File: src/rtl/top_writeback.sv
// WriteBack stage: result select, integer register file, architectural PC and retired-instruction counter.
// Optional write-through of the retiring result onto the read ports: define WB_BYPASS_EN.
module top_writeback #(
`ifdef RV64I
  parameter int XLEN = 64,
`else
  parameter int XLEN = 32,
`endif
  parameter int OPLEN = 3,
  parameter int RF_WE_BIT = 2,
  parameter int WB_SEL_BIT_H = 1,
  parameter int WB_SEL_BIT_L = 0,
  parameter logic [XLEN-1:0] RESET_VECTOR = '0
) (
  input  logic             clk,
  input  logic             rst,
  input  logic             phase_writeback,
  input  logic [OPLEN-1:0] decoded_op_mw,
  input  logic             jump_state_mw,
  input  logic [4:0]       rdsel_mw,
  input  logic [XLEN-1:0]  curr_pc_mw,
  input  logic [XLEN-1:0]  alu_out_mw,
  input  logic [XLEN-1:0]  mem_out_mw,
  input  logic [XLEN-1:0]  csr_out_mw,
  input  logic [4:0]       rs1sel,
  input  logic [4:0]       rs2sel,
  output logic [XLEN-1:0]  rs1data,
  output logic [XLEN-1:0]  rs2data,
  output logic [XLEN-1:0]  pc,
  output logic [63:0]      instret,
  output logic             inst_misaligned,
  output logic             stall_writeback
);

  logic [XLEN-1:0] regs [1:31];
  logic [1:0]      wb_sel;
  logic            wr_en;
  logic [XLEN-1:0] pc_plus4;
  logic [XLEN-1:0] wr_data;
  logic [XLEN-1:0] target;

  assign wb_sel   = decoded_op_mw[WB_SEL_BIT_H:WB_SEL_BIT_L];
  assign wr_en    = phase_writeback & decoded_op_mw[RF_WE_BIT] & (rdsel_mw != 5'd0);
  assign pc_plus4 = curr_pc_mw + XLEN'(4);
  assign target   = {alu_out_mw[XLEN-1:1], 1'b0};

  assign stall_writeback = 1'b0;

  always_comb begin
    wr_data = alu_out_mw;
    case (wb_sel)
      2'b00:   wr_data = alu_out_mw;
      2'b01:   wr_data = mem_out_mw;
      2'b10:   wr_data = pc_plus4;
      default: wr_data = csr_out_mw;
    endcase
  end

  // x0 has no storage; index 0 reads as zero
  always_comb begin
    rs1data = '0;
    rs2data = '0;
    if (rs1sel != 5'd0) rs1data = regs[rs1sel];
    if (rs2sel != 5'd0) rs2data = regs[rs2sel];
`ifdef WB_BYPASS_EN
    if (wr_en && (rs1sel == rdsel_mw)) rs1data = wr_data;
    if (wr_en && (rs2sel == rdsel_mw)) rs2data = wr_data;
`endif
  end

  always_ff @(posedge clk) begin
    if (rst) begin
      for (int i = 1; i < 32; i++) regs[i] <= '0;
      pc              <= RESET_VECTOR;
      instret         <= '0;
      inst_misaligned <= 1'b0;
    end else begin
      inst_misaligned <= 1'b0;
      if (phase_writeback) begin
        instret <= instret + 64'd1;
        if (!jump_state_mw) begin
          pc <= pc_plus4;
        end else if (target[1]) begin
          // misaligned target: hold at the faulting instruction and flag it
          pc              <= curr_pc_mw;
          inst_misaligned <= 1'b1;
        end else begin
          pc <= target;
        end
      end
      if (wr_en) regs[rdsel_mw] <= wr_data;
    end
  end

endmodule
File: config.mk
export PLATFORM = ihp-sg13g2
export DESIGN_NAME = top_writeback
export DESIGN_NICKNAME = d
export VERILOG_FILES = /design/src/rtl/top_writeback.sv
export SDC_FILE = /design/constraint.sdc
export NUM_CORES = 2
export LEC_CHECK = 0
export ABC_AREA = 1
export BUFFER_PORTS_ARGS = -buffer_cell sg13g2_buf_4
export CAP_MARGIN = 5
export CELL_PAD_IN_SITES_DETAIL_PLACEMENT = 1
export CELL_PAD_IN_SITES_GLOBAL_PLACEMENT = 1
export CORE_UTILIZATION = 32
export DETAILED_ROUTE_END_ITERATION = 6
export PLACE_DENSITY = 0.59
export SLEW_MARGIN = 5
export SYNTH_ARGS = -nofsm -noshare
export SYNTH_HDL_FRONTEND = slang
export SYNTH_SLANG_ARGS = --single-unit
File: constraint.sdc
create_clock -name clk -period 2.48 [get_ports clk]
set_input_delay 0 -clock clk [delete_from_list [all_inputs] [get_ports clk]]
set_output_delay 0 -clock clk [all_outputs]
set_load 0.1 [all_outputs]
Yosys cells after proc, flatten, opt, wreduce, memory -nomap -nowiden
Memory sizes are Yosys's and may differ from the RTL's.
Index checks and enable logic that the tools add are counted.

word-level totals
  bits in registers = 97
  bits in writable memories = 992
  output and inout port bits = 162
  logic and storage cells = 32
  memories = 1

cells by class
  $add $sub $neg = 2
  eq/ne operators = 2
  multiplexer cells = 14
  bitwise gates (word level) = 4
  reductions and logical operators = 6

memory list
  memory  depth  bits a word  read ports  clocked after Yosys merged registers in  write ports  line  text
  regs    31     32           2           0                                        31           35    logic [XLEN-1:0] regs [1:31];

operators with widths
  kind                     count
  $mux W32                 5
  $pmux W32 S3             1
  $add A64 B1 Y64 const B  1
  $add A32 B3 Y32 const B  1
  $reduce_or A32 Y1        1
  $reduce_bool A5 Y1       3
  $mux W1                  7
  $mux W5                  1
  $reduce_or A3 Y1         1
  $and A1 B1 Y1            2
  $eq A2 B1 Y1 const B     1
  $eq A2 B2 Y1 const B     1
  $logic_not A2 Y1         1
  $not A1 Y1               2

Depth between registers and ports, before layout
  depth in word-level cells = 7
  gate-level depth with buffers = 26
  depth with buffers taken out = 21

Least setup slack after synthesis
No wires, ideal clock.

  path kind = register -> register
  start point = reg instret[0]
  end point = reg instret[32]
  library setup time = 119 ps
  arrival time = 2368 ps
  setup slack = -8 ps
  stages on the path, launching flop included = 21
  path buffers = 1
  period minus slack after synthesis = 2488 ps
  path through = dfrbpq_1 nand2_1 nor3_1 nand4_1 nor2_2 nand2_1 nor2_1 nand2_1 inv_1 nand2_1 nor2_1 inv_1 nor2_1 and3_1 buf_1 nand2_1 nor2_1 nand2_1 nor2_1 a21oi_1 nor2b_1

on the way
  word-level cells in the longest chain between the ends = 1

ends and longest elaborated chain
  item                      line  text
  start: declaration        30    output logic [63:0] instret,
  start signal: assignment  80    instret <= instret + 64'd1;
  $add A64 B1 Y64           80

Every way passes these cells.
A chain may end at the register's enable or synchronous reset.

Final worst setup path
  start point = in curr_pc_mw[8]
  end point = reg pc[25]

on the way
  word-level cells in the longest chain between the ends = 2

ends and longest elaborated chain
  item                    line  text
  start: declaration      21    input logic [XLEN-1:0] curr_pc_mw,
  $add A32 B3 Y32         44    assign pc_plus4 = curr_pc_mw + XLEN'(4);
  $mux W32                81    if (!jump_state_mw) begin
  end signal: assignment  82    pc <= pc_plus4;
  end signal: assignment  85    pc <= curr_pc_mw;
  end signal: assignment  88    pc <= target;
  end: declaration        29    output logic [XLEN-1:0] pc,

Every way passes these cells.

==> run_results.csv <==
group,metric,value,unit
global_route,number_of_antenna_violations_at_the_first_check_in_global_routing,3,
layout,finish.net_count,10800,
layout,syn_to_final_growth,23.7,%
layout,fin_util,39.7,%
layout,final_cell_mix,"o21ai_1 (1649), nand2_1 (1495), inv_1 (1128)",
die,floorplan.rows,158,
global_route,globalRoute.busiestLayer,"Metal2",
global_route,grt_pass1_vias,68000,
clocking,clock_tree_from_tritoncts,"built",
place,io_buffers,310,
power_and_ir_drop,cellLeakagePower,13.2,uW
die,tap-cell-count,0,
timing,maxSlewHeadroom,55.1,%
global_route,grt_usage,14.4,%
global_route,gr-total-overflow,0,
die,fp.coreArea,357000,sq um
power_and_ir_drop,ir_drop,15.6,mV
setup_path,worst_path_largest_cell_delay,390,ps
flow_run,max_cap_violations,0,
logic_synthesis,ys.warnings.count,2,
global_route,grtUsagemetal4,0.925,%
detailed_routing,routed_wirelength,463000,microns
logic_synthesis,most_frequently_used_flop_master_after_synthesis,"dfrbpq_1",
timing,fin_crit,2430,ps
timing,fanout_violations,2,
timing,hold_ws,117,ps
setup_path,cp-start-kind,"input port",
die,die_height,634,microns
logic_synthesis,synthCells,8480,
die,ios,312,
die,die_wd,634,microns
layout,final_cell_area,142000,sq um
setup_path,crit_path_frequent_cell,"nor3_2",
setup_path,critPathMaxFanout,3,
detailed_routing,wire_per_inst,43.5,microns
global_route,grtUsagemetal2,32.3,%
detailed_routing,vias,68100,
detailed_routing,detail_route.first_pass.iterations,5,
logic_synthesis,ys_ff_latch,1089,
place,place_congestion,0.549,
setup_path,worst_ep_required_time,2820,ps
run_status,failed_checks,"fanout limit",
setup_path,critical_path.cell_chain,"dlygate4sd3_1 -> buf_4 -> nand4_1 -> nor3_2 -> nand4_1 -> nor3_2 -> nand4_1 -> buf_4 -> nor3_2 -> nand3_1 -> nor3_2 -> buf_1 -> xor2_1 -> dlygate4sd3_1 -> nand2_1 -> a21oi_1 -> dlygate4sd3_1",
place,post-place-cells,10300,
clocking,ctsHtreeMaxLevel,5,
timing,slew_of_the_pin_with_the_lowest_slew_margin,1130,ps
place,placedInstanceArea,131000,sq um
detailed_routing,detail_route.vias_per_cell,6.40,
logic_synthesis,synth_cell_types,34,
die,fp.dieArea,402000,sq um
setup_path,crit_path_top_delay_cell,"dlygate4sd3_1",
detailed_routing,dr.first_iter.drc_count,5185,
clocking,maximum_root_to_sink_buffer_count,4,
timing,timing.final.crit_share,98.0,%
timing,slew_viol_final,0,
logic_synthesis,sequential_area_share_after_synthesis,46.5,%
timing,fin_tns_setup,0,ps
detailed_routing,final_antenna_net_count,0,
worst_hold_path,timing.hold.worst.class,"input port to flip-flop",
timing,timing_hold_violations_final,0,
layout,layout.cells.most_common,"o21ai_1",
clocking,insertion_delay_to_the_later_sink_of_the_worst_skew_pair,460,ps
logic_synthesis,postSynthAreaPerCell,13.5,sq um
logic_synthesis,syn-cell-area,115000,sq um
place,detailedPlacementHpwl,360000,microns
die,start_util,32.1,%
timing,fmax,412,MHz
global_route,maximum_number_of_pins_on_one_net_before_global_route_repair,17,
layout,post_layout_nonfiller_instances,10600,
detailed_routing,final_routed_drc_violation_total,0,
setup_path,arrival,2770,ps
clocking,clock_buffer_count_from_cts,186,
timing,fin_skew,10.8,ps
power_and_ir_drop,power.density,328,nW/um^2
run_status,status,"finished, violations left",
global_route,gr-usage-metal3,24.8,%
setup_path,worst-setup-path-type,"input port to flip-flop",
setup_path,worstSetupEndpointType,"flip-flop",
clocking,tritoncts_num_sinks,1089,
clocking,ctsRootBufferMaster,"buf_16",
timing,report.final.setup_viol,0,
global_route,grt_pass1_wl,633000,microns
setup_path,ff2ff_setup_slack,280,ps
clocking,clock_pin_transition_on_the_worst_setup_and_hold_timing_paths,30,ps
layout,share_of_final_layout_standard_cells_stronger_than_drive_strength_1,9.69,%
==> what timing repair did <==
action,CTS,global route
hold buffers,140,0
hold endpoints to repair,190,0
endpoints found under the setup margin,5,311
setup buffers,0,8
gates resized for setup,2,11
pin swaps,0,4
==> worst paths after layout <==
check / start / cells after the start / end
worst min register to register: regs[29][31] / 2 / regs[29][31]
worst max register to register: instret[20] / 13 / instret[60]
worst max-delay path: curr_pc_mw[8] / 17 / pc[25]
worst min-delay path: mem_out_mw[5] / 6 / regs[5][5]
==> synth_stat cells (2+ instances only) <==
cell type	number	area [sq um]
o21ai_1	1649	15000
nand2_1	1496	10900
inv_1	1130	6150
dfrbpq_1	1089	53300
a21oi_1	1010	9160
buf_1	726	5270
nand3_1	358	3250
nor2_1	207	1500
a22oi_1	181	1960
nand2_2	155	1690
a221oi_1	126	1830
nor3_1	77	699
nand4_1	36	392
buf_8	35	826
nor4_1	30	327
nor2b_1	29	263
and2_1	22	200
buf_2	19	172
buf_16	15	680
nand3b_1	14	178
nand2b_1	13	118
a21o_1	10	127
and3_1	10	127
buf_4	10	145
xor2_1	10	145
xnor2_1	7	102
nor3_2	6	98.0
nand2b_2	3	43.5
nor2_2	2	21.8
==> per-layer routing <==
layer | routed length (microns) | vias to the layer above
Metal2 | 218000 | 33400
Metal1 | - | 32200
Metal4 | 22900 | 59
Metal5 | 599 | -
Metal3 | 221000 | 2440
==> area by class of cell <==
type	instances	area (sq um)
tie	1090	7910
sequential	1089	53400
fill	26000	215000
clock buffer	196	8890
multi-input combinational	5454	48100
timing repair buffer	1680	17500
clock inverter	1	5.44
antenna	1	5.44
inverter	1130	6160
==> metrics by stage <==
step / setup slack, ps / power [uW]
2_1_floorplan: 4.20 / 26500
3_3_place_gp: -134 / 28600
3_5_place_dp: -190 / 28700
4_1_cts: 39.9 / 46300
5_1_grt: -27.7 / 47500
6_report: 50.3 / 46500
==> kinds of logic (layout without fill, tap and decap cells) <==
family	Yosys count	in the layout	share of synthesized area, %
XOR/XNOR	17	17	0.215
multiplexers	1	1	0.0158
other	2	1091	0.0127
AND/OR/NAND/NOR	2460	2460	17.2
buffers and inverters	1935	3007	11.5
flip-flops	1089	1089	46.5
AO/OA/AOI/OAI	2976	2976	24.4
==> critical path: cells and delay by family <==
family	cells	cell delay (ps)
AOI/OAI and AO/OA	1	60
xor gates and xnor gates	1	130
buffers and inverters	6	1460
and+or+nand+nor	9	1130
==> registers in the layout, indices dropped and copies added, names as in the netlist <==
register and cells:
regs 992, pc 32, inst_misaligned 1, instret 64
==> where the power goes <==
group | total [uW] | switching (uW) | internal (uW)
clock network | 17800 | 6270 | 11500
registers | 24000 | 39.0 | 23900
logic | 4760 | 3490 | 1270
(Power assumes the default switching activity.)
